**config.mk**
```make
export PLATFORM = asap7
export DESIGN_NAME = byte_cmd_decoder
export DESIGN_NICKNAME = d
export VERILOG_FILES = /design/src/rtl/ucaspian_cmd_pkg.sv /design/src/rtl/byte_cmd_decoder.sv
export SDC_FILE = /design/constraint.sdc
export NUM_CORES = 1
export LEC_CHECK = 0
export BUFFER_PORTS_ARGS = -buffer_cell BUFx3_ASAP7_75t_R
export CAP_MARGIN = 20
export CELL_PAD_IN_SITES_DETAIL_PLACEMENT = 1
export CELL_PAD_IN_SITES_GLOBAL_PLACEMENT = 1
export CORE_MARGIN = 1.5
export CORE_UTILIZATION = 47
export CORNER = WC
export CTS_BUF_LIST = BUFx4_ASAP7_75t_R BUFx8_ASAP7_75t_R
export DETAILED_ROUTE_END_ITERATION = 16
export PLACE_DENSITY = 0.85
export SYNTH_ARGS = -nofsm -noshare
export SYNTH_HDL_FRONTEND = slang
export SYNTH_SLANG_ARGS = --single-unit
```
**constraint.sdc**
```tcl
# times in ps, capacitances in fF
create_clock -name clk -period 1150 [get_ports clk]
set_input_delay 115 -clock clk [delete_from_list [all_inputs] [get_ports clk]]
set_output_delay 115 -clock clk [all_outputs]
set_load 2 [all_outputs]
```
**src/rtl/ucaspian_cmd_pkg.sv**
```systemverilog
// Shared command definitions: opcode constants, FSM state type and opcode lookup.
package ucaspian_cmd_pkg;

    typedef enum logic [1:0] {
        StIdle,
        StPayload,
        StEmit
    } state_e;

    localparam logic [7:0] OpNop       = 8'h00;
    localparam logic [7:0] OpClear     = 8'h01;
    localparam logic [7:0] OpRun       = 8'h02;
    localparam logic [7:0] OpInputFire = 8'h03;
    localparam logic [7:0] OpCfgWrite  = 8'h04;
    localparam logic [7:0] OpMetric    = 8'h05;

    typedef struct packed {
        logic       known;
        logic [2:0] len;
    } op_info_t;

    // Map an opcode byte to its payload length; unknown opcodes report known=0.
    function automatic op_info_t op_lookup(input logic [7:0] op);
        op_info_t info;
        info.known = 1'b1;
        info.len   = 3'd0;
        case (op)
            OpNop:       info.len = 3'd0;
            OpClear:     info.len = 3'd0;
            OpRun:       info.len = 3'd2;
            OpInputFire: info.len = 3'd3;
            OpCfgWrite:  info.len = 3'd4;
            OpMetric:    info.len = 3'd1;
            default:     info.known = 1'b0;
        endcase
        return info;
    endfunction

endpackage

```
**src/rtl/byte_cmd_decoder.sv**
```systemverilog
// Byte-stream command decoder: opcode byte followed by a fixed-length payload,
// emitted as one command with a valid/ready handshake.
module byte_cmd_decoder
    import ucaspian_cmd_pkg::*;
#(
    parameter int unsigned WIDTH       = 8,
    parameter int unsigned MAX_PAYLOAD = 4
) (
    input  logic                         clk,
    input  logic                         reset,
    input  logic [WIDTH-1:0]             in_data,
    input  logic                         in_vld,
    output logic                         in_rdy,
    output logic [WIDTH-1:0]             out_op,
    output logic [WIDTH*MAX_PAYLOAD-1:0] out_payload,
    output logic [2:0]                   out_len,
    output logic                         out_vld,
    input  logic                         out_rdy,
    output logic [7:0]                   err_count,
    output logic                         busy
);

    localparam int unsigned PW = WIDTH * MAX_PAYLOAD;

    state_e           state_q, state_d;
    logic [2:0]       remaining_q, remaining_d;
    logic [WIDTH-1:0] op_q, op_d;
    logic [PW-1:0]    payload_q, payload_d;
    logic [2:0]       len_q, len_d;
    logic [7:0]       err_q, err_d;

    op_info_t info;
    logic     upper_zero;
    logic     known;
    logic     in_accept;
    logic     out_accept;

    // Bytes wider than 8 bits only decode as an opcode when the extra bits are zero.
    assign upper_zero = ((in_data >> 8) == '0);
    assign info       = op_lookup(in_data[7:0]);
    assign known      = info.known && upper_zero;

    assign in_rdy     = (state_q != StEmit);
    assign out_vld    = (state_q == StEmit);
    assign busy       = (state_q != StIdle);
    assign in_accept  = in_vld && in_rdy;
    assign out_accept = out_vld && out_rdy;

    assign out_op      = op_q;
    assign out_payload = payload_q;
    assign out_len     = len_q;
    assign err_count   = err_q;

    // Next-state and datapath update for the decode FSM.
    always_comb begin
        state_d     = state_q;
        remaining_d = remaining_q;
        op_d        = op_q;
        payload_d   = payload_q;
        len_d       = len_q;
        err_d       = err_q;
        case (state_q)
            StIdle: begin
                if (in_accept) begin
                    if (known) begin
                        op_d        = in_data;
                        len_d       = info.len;
                        payload_d   = '0;
                        remaining_d = info.len;
                        state_d     = (info.len != 3'd0) ? StPayload : StEmit;
                    end else if (err_q != 8'hFF) begin
                        err_d = err_q + 8'd1;
                    end
                end
            end
            StPayload: begin
                if (in_accept) begin
                    // Clearing on opcode plus left-shift keeps unused upper bytes zero.
                    payload_d   = {payload_q[PW-WIDTH-1:0], in_data};
                    remaining_d = remaining_q - 3'd1;
                    if (remaining_q == 3'd1) begin
                        state_d = StEmit;
                    end
                end
            end
            StEmit: begin
                if (out_accept) begin
                    state_d = StIdle;
                end
            end
            default: state_d = StIdle;
        endcase
    end

    // State and datapath registers; reset wins over any handshake on the same edge.
    always_ff @(posedge clk) begin
        if (reset) begin
            state_q     <= StIdle;
            remaining_q <= '0;
            op_q        <= '0;
            payload_q   <= '0;
            len_q       <= '0;
            err_q       <= '0;
        end else begin
            state_q     <= state_d;
            remaining_q <= remaining_d;
            op_q        <= op_d;
            payload_q   <= payload_d;
            len_q       <= len_d;
            err_q       <= err_d;
        end
    end

endmodule

```
==> run_results.csv, run 1 <==
group,metric,value,unit
status,status,"completed",
power,p_per_area,1590,mW/mm2
clocking,cts_buffer_depth,2,
layout,seqCellArea,16.3,um2
critical_path,critPathBufInv,3,
run,drv_cap,0,
clocking,clock_sinks,56,
synthesis,netlist.area_leader.share,42.2,%
clocking,cts_made_buffers,5,
critical_path,max_stage_delay,134,ps
timing,holdWs,46.6,ps
critical_path,r2r_start,"state_q[0]",
timing,period_needed,474,ps
global_routing,global_route.usage.m3,13.2,%
synthesis,synth.largest_area_cell,"DFFHQNx1",
timing,hold_violations,0,
critical_path,required,1035,ps
min_path,min_to,"err_count[7]",
timing,finalMaxSlewViolations,0,
critical_path,cp_common_cell,"INVx1",
global_routing,m2_usage,14.8,%
floorplanning,rows,33,
floorplanning,die_area,146,um2
clocking,ctsHtreeMaxLevel,2,
routing,wl_m2,323,um
synthesis,netlist_top_cells_area,"DFFHQNx1 42%, OA21x2 9.7%, AND3x1 9.5%",
layout,drive_above_1_share,45.8,%
synthesis,syn_nets,332,
layout,instances_no_fill,435,
layout,nFillCells,620,
layout,antenna_cells,0,
critical_path,crit_slowest_cell,"DFFHQNx1",
power,p_total,71.6,uW
timing,fin_crit_sh,41.2,%
routing,drtIter0Drc,50,
layout,syn_to_final_growth,16.2,%
routing,post_drt_wl_per_cell,1.80,um
synthesis,syn_inst,320,
critical_path,end_kind,"output pin",
synthesis,syn_area,38.7,um2
global_routing,grt_busiest_layer,"M2",
synthesis,synthFlopType,"DFFHQNx1",
floorplanning,start_util,48.2,%
clocking,cts_setup_buffers,0,
timing,fmax,2110,MHz
critical_path,r2r-end,"remaining_q[1]",
floorplanning,die_x,12.1,um
power,p_leak,0.728,uW
critical_path,reg2reg_depth,5,
critical_path,cp_cell_sequence,"INVx1, NAND2x1, INVx1, BUFx3",
power,vdd_ir_drop_max,0.557,mV
critical_path,rrSetupSlack,705,ps
critical_path,path_max_fanout,9,
placed_design,gp_congestion,0.504,
critical_path,critical-path-top-delay-family,"flip-flops",
critical_path,startpoint_type,"register",
critical_path,critPathArrivalTime,359,ps
synthesis,seq_area_frac_synth,42.2,%
global_routing,grt_usage,6.59,%
timing,clock_skew,5.06,ps
synthesis,async_reset_ff_share,0,%
routing,drcViolationCount,0,
timing,grt_setup_unrepaired,"no",
routing,vias,2681,
floorplanning,ios,66,
timing,slew_headroom,29.7,%
min_path,holdCritStartpoint,"reset",
critical_path,critPathKind,"reg -> out",
global_routing,grt_pass1_vias,2716,
floorplanning,die_y,12.1,um
clocking,root_buffer,"BUFx4",
global_routing,grt_pass1_wl,1.31,mm
synthesis,syn_area_per_cell,0.121,um2
timing,setup_viol,0,
clocking,cts_hold_buf,0,
global_routing,grt_remaining_overflow,0,
timing,tns,0,ps
clocking,postCtsResizedCells,0,
timing,tightest_slew,225,ps
synthesis,yosysWarnings,1,
clocking,cts_tree,"done",
routing,dr_wl_m4,44,um
layout,nNetsFinal,381,
synthesis,synth.distinct_cells,28,
min_path,hold_class,"in -> reg",
floorplanning,coreArea,80.4,um2
placed_design,post-dp-hpwl,590,um
clocking,clk_pin_slew,44,ps
placed_design,port_buffers,65,
layout,multiInputGateArea,17.6,um2
routing,routed_wl,782,um
synthesis,ys_ff_latch,56,
clocking,clkLatencyLatePin,84,ps
min_path,holdPathStages,2,
routing,viasPerCell,6.16,
placed_design,dp_cells,428,
routing,wl_m3,371,um
routing,dr.pass1.iters,3,
routing,ant_nets,0,
global_routing,use_m4,1.83,%
global_routing,grt_max_degree,42,
==> power by group <==
group	internal [uW]	switching, uW	leakage, uW
sequential	45.3	0.192	0.141
clock	7.60	13.5	0.0106
combinational	1.88	2.39	0.577
total	54.8	16.1	0.728
==> logic make-up (layout without fill, tap and decap cells) <==
group,after synthesis,in the layout,share of synthesized area (%)
simple gates,111,111,26.1
buf+inv,85,134,12.4
compound gates,64,64,17.7
flops,56,56,42.2
xor+xnor,4,4,1.66
==> state kept, by name, summed over array words and instances, names as in the netlist <==
signal       count
remaining_q      3
state_q          2
out_op           8
err_count        8
out_len          3
out_payload     32
==> synthesized netlist by cell type (2+ instances only) <==
library cell,n
NOR2x1,6
OA211x2,8
AND4x2,2
AO21x1,10
BUFx6f,4
AND4x1,2
INVx1,59
DFFHQNx1,56
BUFx2,17
AOI21x1,2
XNOR2x2,4
AND3x1,42
BUFx3,4
OR5x1,2
NAND2x1,8
OAI21x1,2
AND2x2,40
OA21x2,37
OR4x1,3
OR3x1,3
AOI211x1,2
==> layer usage <==
metal	share of wire (%)	up-vias
M1	-	1121
M2	41	1408
M3	47	105
M4	5.6	47
M5	5.5	0
M6	0	0
M7	0	-
==> layout by cell type (no fill, tap or decap), drive strengths merged <==
| master | count |
|---|---|
| INV | 61 |
| AOI22 | 1 |
| AND3 | 43 |
| NOR2 | 6 |
| OAI21 | 2 |
| AO21 | 10 |
| DFFHQN | 56 |
| OR5 | 2 |
| AOI211 | 2 |
| OA222 | 1 |
| XNOR2 | 4 |
| BUF | 73 |
| NAND2 | 8 |
| AND5 | 1 |
| OR3 | 3 |
| AND2 | 40 |
| OA21 | 37 |
| OA211 | 8 |
| NAND3 | 1 |
| AO32 | 1 |
| AOI21 | 2 |
| OR4 | 3 |
| AND4 | 4 |
==> worst max-delay path by stage <==
stage,start,end,slack (ps),cells past startpoint
after floorplan,in_data[6],out_payload[10],706,7
after CTS,state_q[1],out_vld,674,4
after global routing,state_q[1],out_vld,657,4
after global placement,in_data[6],out_payload[14],627,7
after detailed placement,in_data[6],remaining_q[1],624,7
final,state_q[1],out_vld,676,4
==> metrics by stage <==
stage / util, % / setup WS, ps / instance area [um2]
detailed placement: 55.2 / 624 / 44.3
global route: 56.0 / 657 / 45.0
CTS: 56.0 / 674 / 45.0
global placement: 55.2 / 627 / 44.3
floorplan: - / 706 / 38.7
finish: 56.0 / 676 / 45.0
==> area by class of cell <==
| class | count | share of cell area (%) |
|---|---|---|
| clock buffer | 6 | 1.36 |
| clock inverter | 1 | 0.130 |
| inverter | 60 | 5.90 |
| timing repair buffer | 67 | 13.0 |
| tap | 66 | 4.28 |
| multi-input combinational | 179 | 39.1 |
| sequential | 56 | 36.3 |
No activity file was read; power rests on OpenSTA's default activity.
==> inputs of run 2 (changes only) <==
--- a/config.mk
+++ b/config.mk
@@ -5,16 +5,17 @@
 export SDC_FILE = /design/constraint.sdc
 export NUM_CORES = 1
 export LEC_CHECK = 0
+export ABC_AREA = 1
 export BUFFER_PORTS_ARGS = -buffer_cell BUFx3_ASAP7_75t_R
 export CAP_MARGIN = 20
 export CELL_PAD_IN_SITES_DETAIL_PLACEMENT = 1
 export CELL_PAD_IN_SITES_GLOBAL_PLACEMENT = 1
 export CORE_MARGIN = 1.5
-export CORE_UTILIZATION = 47
+export CORE_UTILIZATION = 41
 export CORNER = WC
 export CTS_BUF_LIST = BUFx4_ASAP7_75t_R BUFx8_ASAP7_75t_R
 export DETAILED_ROUTE_END_ITERATION = 16
-export PLACE_DENSITY = 0.85
+export PLACE_DENSITY = 0.76
 export SYNTH_ARGS = -nofsm -noshare
 export SYNTH_HDL_FRONTEND = slang
 export SYNTH_SLANG_ARGS = --single-unit
==> constraint.sdc (replaced) <==
# times in ps, capacitances in fF
create_clock -name clk -period 407 [get_ports clk]
set_input_delay 40.7 -clock clk [delete_from_list [all_inputs] [get_ports clk]]
set_output_delay 40.7 -clock clk [all_outputs]
set_load 2 [all_outputs]
==> run 2 against run 1 <==
Die area grew 26%; first-iteration DRC count shrank 24%; sequential power grew to 2.9 times the previous value; count of clock-buffer cells in the layout grew 2; clock skew grew 1.3 ps; setup slack lost 660 ps; core utilization shrank 6.1 points; via count grew 13%; synthesized cell count grew 11%; combinational power grew to 5.4 times the previous value; non-clock buffer count grew 16; global-route usage shrank 0.57 points; largest power group unchanged.
==> run_results.csv, run 2 <==
group,metric,value,unit
floorplanning,coreArea,108,um2
layout,syn_to_final_growth,18.1,%
min_path,hold_class,"in -> reg",
power,combPwrFrac,11.6,%
critical_path,r2r_start,"state_q[1]",
routing,post_drt_wl_per_cell,1.71,um
timing,slew_headroom,51.6,%
routing,ant_nets,0,
synthesis,synthTopCellsByCount,"70 x INVx1, 56 x DFFHQNx1, 35 x NOR2x2, 31 x AO21x2",
critical_path,required,474,ps
global_routing,grt_remaining_overflow,0,
layout,largest_reg_flops,32,
placed_design,dpl_worst_slack,24.4,ps
timing,tns,0,ps
timing,fin_crit_sh,94.9,%
timing,hold_violations,0,
routing,vias,3030,
synthesis,netlist_top_cells_area,"DFFHQNx1 36%, NOR2x2 11%, AO21x2 6.9%",
timing,fmax,2590,MHz
critical_path,end_kind,"register",
clocking,cts_tree,"done",
synthesis,yosysMostFrequentCell,"INVx1",
power,p_clk_share,30.4,%
clocking,clk_pin_slew,45,ps
synthesis,syn_nets,368,
timing,period_needed,386,ps
placed_design,port_buffers,65,
critical_path,critPathKind,"reg -> reg",
synthesis,async_reset_ff_share,0,%
critical_path,crit_start,"state_q[1]",
status,status,"completed",
floorplanning,die_y,13.6,um
synthesis,yosysWarnings,1,
floorplanning,die_area,184,um2
power,p_leak,0.850,uW
global_routing,grt_usage,6.02,%
synthesis,syn_inst,356,
synthesis,netlist.area_leader.share,35.8,%
critical_path,critPathArrivalTime,453,ps
global_routing,grt_pass1_vias,3077,
layout,drive_above_1_share,46.2,%
run,drv_cap,0,
timing,grt_setup_unrepaired,"no",
layout,nFillCells,766,
timing,setup_viol,0,
timing,setup_slack,20.9,ps
timing,finalMaxSlewViolations,0,
critical_path,cp_cell_sequence,"AND2x2, OAI21x1, NAND2x2, BUFx6f, AO21x2, NOR2x2",
synthesis,syn_area,45.7,um2
critical_path,critical-path-top-delay-family,"flip-flops",
clocking,clock_sinks,56,
critical_path,critPathBufInv,1,
floorplanning,die_x,13.6,um
routing,drcViolationCount,0,
clocking,root_buffer,"BUFx4",
clocking,cts_made_buffers,5,
critical_path,max_stage_delay,120,ps
critical_path,rrSetupSlack,21,ps
clocking,cts_buffer_depth,2,
routing,drtIter0Drc,38,
critical_path,reg2reg_depth,6,
synthesis,synth.largest_area_cell,"DFFHQNx1",
synthesis,seq_area_frac_synth,35.8,%
critical_path,path_max_fanout,18,
power,vdd_ir_drop_max,1.48,mV
global_routing,grt_pass1_wl,1.45,mm
critical_path,startpoint_type,"register",
floorplanning,rows,38,
layout,layout_common_cells,"70 x INVx1, 67 x BUFx3, 56 x DFFHQNx1",
clocking,ctsHtreeMaxLevel,2,
layout,mostFrequentLayoutCell,"INVx1",
power,switching_power,54.9,uW
floorplanning,start_util,42.3,%
synthesis,synthFlopType,"DFFHQNx1",
clocking,clkLatencyLatePin,86,ps
power,p_int,172,uW
layout,antenna_cells,0,
clocking,postCtsResizedCells,0,
power,swShare,24.1,%
routing,viasPerCell,5.98,
power,p_per_area,4220,mW/mm2
global_routing,grt_max_degree,33,
timing,tightest_slew,155,ps
min_path,holdPathStages,3,
routing,routed_wl,869,um
floorplanning,ios,66,
placed_design,post-dp-hpwl,679,um
synthesis,ys_ff_latch,56,
synthesis,synth.distinct_cells,28,
routing,dr.pass1.iters,2,
min_path,min_to,"out_op[2]",
power,p_total,228,uW
placed_design,gp_congestion,0.517,
layout,nNetsFinal,442,
min_path,holdCritStartpoint,"in_data[2]",
timing,clock_skew,6.35,ps
critical_path,r2r-end,"out_payload[11]",
synthesis,syn_area_per_cell,0.128,um2
critical_path,crit_slowest_cell,"DFFHQNx1",
power,share_seq_of_total_power,58.0,%
run 2: cell count changes after synthesis, sizes merged, moves of 6 or more:
cell	delta
NOR2	+41
BUF	-9
INV	+14
AND3	-35
OAI21	+10
OA21	-10
AO21	+25
OA211	-8
NAND2	+20
AND2	-38
AOI21	+25
NOR3	+6
run 2: metrics by stage:
stage	hold WS [ps]	util (%)	instance area, um2	cells
finish	8.12	49.9	53.9	507
global route	6.54	49.9	53.9	507
CTS	6.91	49.9	53.9	507
detailed placement	82.8	48.5	52.4	491
global placement	82.1	48.5	52.4	491
floorplan	53.5	-	45.7	356
run 2: metal layers:
layer | vias up | global-route usage, % | routed length (um)
M7 | - | 0 | 0
M2 | 1620 | 13.8 | 364
M3 | 111 | 11.8 | 419
M5 | 0 | 2.11 | 38
M4 | 43 | 1.66 | 47
M1 | 1256 | - | -
M6 | 0 | 0 | 0
run 2: layout make-up:
cell class	instances	area [um2]	share of cell area (%)
clock buffers	8	0.889	1.65
inverters	74	3.32	6.17
flip-flops and latches	56	16.3	30.3
multi-input cells	210	24.0	44.5
repair buffers	83	7.17	13.3
well taps	76	2.22	4.11
run 2: how the worst max path moves through the flow:
stage	end	slack [ps]	cells after the start
floorplan	err_count[0]	54	6
global placement	out_payload[10]	31	6
detailed placement	remaining_q[2]	24	7
CTS	out_payload[11]	20	6
global route	out_payload[11]	6	6
finish	out_payload[11]	21	6
run 2: power groups by stage:
stage          combinational (uW)  clock (uW)  sequential, uW
5_1_grt                      27.9        74.2             132
4_1_cts                      26.8        70.6             132
3_3_place_gp                 25.8           0             138
3_5_place_dp                 26.0           0             138
2_1_floorplan                19.3           0             137
6_report                     26.4        69.2             132
run 2: worst reg2reg max path: stages, from the launching register on:
cell,delay (ps)
DFFHQNx1,120
AND2x2,57
OAI21x1,27
NAND2x2,46
BUFx6f,51
AO21x2,50
NOR2x2,16
run 2: cells by family after synthesis:
logic type | after synthesis | synth area share (%)
DFF | 56 | 35.8
and+or+nand+nor | 104 | 27.1
AOI/OAI and AO/OA | 101 | 23.7
xor gates and xnor gates | 5 | 1.76
buffers and inverters | 90 | 11.7
run 2: what timing repair did:
action	CTS	global route
setup endpoints to repair	1	0
setup buffers	2	0
hold buffers	6	0
hold endpoints to repair	6	0
==> inputs of run 3 (changes only) <==
--- a/config.mk
+++ b/config.mk
@@ -11,11 +11,11 @@
 export CELL_PAD_IN_SITES_DETAIL_PLACEMENT = 1
 export CELL_PAD_IN_SITES_GLOBAL_PLACEMENT = 1
 export CORE_MARGIN = 1.5
-export CORE_UTILIZATION = 41
+export CORE_UTILIZATION = 45
 export CORNER = WC
 export CTS_BUF_LIST = BUFx4_ASAP7_75t_R BUFx8_ASAP7_75t_R
 export DETAILED_ROUTE_END_ITERATION = 16
-export PLACE_DENSITY = 0.76
+export PLACE_DENSITY = 0.79
 export SYNTH_ARGS = -nofsm -noshare
 export SYNTH_HDL_FRONTEND = slang
 export SYNTH_SLANG_ARGS = --single-unit
==> constraint.sdc (replaced) <==
# times in ps, capacitances in fF
create_clock -name clk -period 395 [get_ports clk]
set_input_delay 39.5 -clock clk [delete_from_list [all_inputs] [get_ports clk]]
set_output_delay 39.5 -clock clk [all_outputs]
set_load 2 [all_outputs]
==> run 3 against run 2 <==
Combinational power is 4% higher; critical endpoint is now remaining_q[2]; largest cell class unchanged; flip-flop and latch count stayed put; largest power group unchanged; critical path depth is 1 higher; final cell count is 0.39% lower; count of clock-buffer cells in the layout is 2 lower; die area is 7.0% lower; sequential power is 3% higher.
==> run_results.csv, run 3 (synthesis results as in run 2) <==
group,metric,value,unit
clocking,cts_made_buffers,5,
timing,clock_skew,6.32,ps
power,switching_power,58.2,uW
layout,mostFrequentLayoutCell,"INVx1",
critical_path,cp_cell_sequence,"BUFx2, AND2x2, OAI21x1, NAND2x2, BUFx6f, NOR2x1, NOR2x2",
timing,tightest_slew,152,ps
critical_path,critPathBufInv,2,
timing,fin_crit_sh,94.5,%
placed_design,dp_cells,487,
layout,largest_reg_flops,32,
power,p_leak,0.854,uW
routing,dr.pass1.iters,2,
routing,vias,2978,
timing,slew_headroom,52.4,%
power,share_seq_of_total_power,58.9,%
clocking,clock_sinks,56,
placed_design,post-dp-hpwl,653,um
routing,viasPerCell,5.90,
run,drv_cap,0,
routing,drcViolationCount,0,
layout,antenna_cells,0,
placed_design,port_buffers,65,
critical_path,critPathKind,"reg -> reg",
placed_design,dpl_cell_area,52.3,um2
clocking,root_buffer,"BUFx4",
critical_path,path_max_fanout,40,
routing,routed_wl,844,um
floorplanning,die_y,13.1,um
critical_path,required,461,ps
critical_path,max_stage_delay,90,ps
critical_path,crit_start,"state_q[0]",
timing,fmax,2680,MHz
timing,setup_viol,0,
min_path,hold_class,"in -> reg",
routing,drtIter0Drc,47,
layout,drive_above_1_share,46.4,%
critical_path,end_kind,"register",
power,swShare,25.3,%
timing,grt_setup_unrepaired,"no",
global_routing,grt_max_degree,41,
critical_path,crit_slowest_cell,"DFFHQNx1",
critical_path,startpoint_type,"register",
placed_design,gp_congestion,0.516,
layout,layout_common_cells,"70 x INVx1, 67 x BUFx3, 56 x DFFHQNx1",
routing,ant_nets,0,
timing,finalMaxSlewViolations,0,
status,status,"completed",
layout,syn_to_final_growth,18.1,%
timing,period_needed,373,ps
timing,tns,0,ps
floorplanning,rows,36,
critical_path,r2r_start,"state_q[0]",
critical_path,critical-path-top-delay-family,"simple AND/OR/NAND/NOR gates",
layout,utilization,55.2,%
routing,post_drt_wl_per_cell,1.67,um
layout,instances_no_fill,505,
power,p_per_area,4270,mW/mm2
clocking,cts_buffer_depth,2,
layout,nNetsFinal,444,
global_routing,grt_pass1_wl,1.37,mm
min_path,holdCritStartpoint,"in_data[2]",
clocking,ctsHtreeMaxLevel,2,
global_routing,grt_usage,6.19,%
critical_path,critPathArrivalTime,439,ps
floorplanning,coreArea,97.6,um2
floorplanning,start_util,46.8,%
global_routing,grt_remaining_overflow,0,
timing,hold_violations,0,
power,p_clk_share,29.2,%
global_routing,grt_pass1_vias,3026,
power,vdd_ir_drop_max,1.49,mV
clocking,cts_tree,"done",
clocking,clk_pin_slew,47,ps
power,p_int,171,uW
floorplanning,die_x,13.1,um
clocking,clkLatencyLatePin,86,ps
layout,finalInstanceArea,53.9,um2
floorplanning,die_area,171,um2
floorplanning,ios,66,
power,combPwrFrac,11.9,%
run 3: changes by cell type in the layout (fill, tap and decap cells not counted), sizes merged:
cell  change
INV       +2
run 3: layout make-up:
cell class              count  area [um2]
well taps                  72        2.10
repair buffers             85        7.39
clock inverters             2       0.117
multi-input cells         210        24.0
clock buffers               6       0.685
inverters                  74        3.32
flip-flops and latches     56        16.3
fillers                   728        43.7
run 3: power groups by stage:
stage / logic [uW] / clock network (uW) / registers (uW)
after global placement: 26.2 / 0 / 142
final: 27.4 / 67.1 / 136
after global routing: 28.9 / 71.7 / 136
after CTS: 27.3 / 68.4 / 136
after detailed placement: 26.5 / 0 / 142
after floorplan: 19.9 / 0 / 142
run 3: stage by stage:
step	setup WS [ps]	total power, uW	hold slack [ps]
after floorplan	42.4	161	52.3
after global placement	26.4	168	81.1
after detailed placement	18.7	168	81.0
after CTS	4.07	232	5.58
after global routing	3.65	236	3.23
final	21.8	230	5.11
run 3: worst register-to-register path: stages, from the launching register on:
cell      delay [ps]
DFFHQNx1          90
BUFx2             37
AND2x2            35
OAI21x1           37
NAND2x2           27
BUFx6f            55
NOR2x1            57
NOR2x2            18
run 3: final timing paths:
| path | slack [ps] | end | cells past startpoint |
|---|---|---|---|
| worst max-delay path | 22 | remaining_q[2] | 7 |
| worst min-delay path | 5 | out_op[2] | 3 |
| worst max register to register | 22 | remaining_q[2] | 7 |
| worst min register to register | 88 | err_count[7] | 1 |
run 3: timing repair:
action,4_1_cts,5_1_grt
hold buffers,6,0
resized for setup,2,0
setup buffers,1,3
hold endpoints to repair,6,0
endpoints found under the setup margin,2,5
run 3: routing by layer:
layer | vias to the layer above | wire length [um] | GRT usage [%]
M1 | 1260 | - | -
M2 | 1581 | 353 | 13.2
M3 | 96 | 416 | 13.0
M4 | 41 | 46 | 2.01
M5 | 0 | 29 | 1.63
M6 | 0 | 0 | 0
M7 | - | 0 | 0
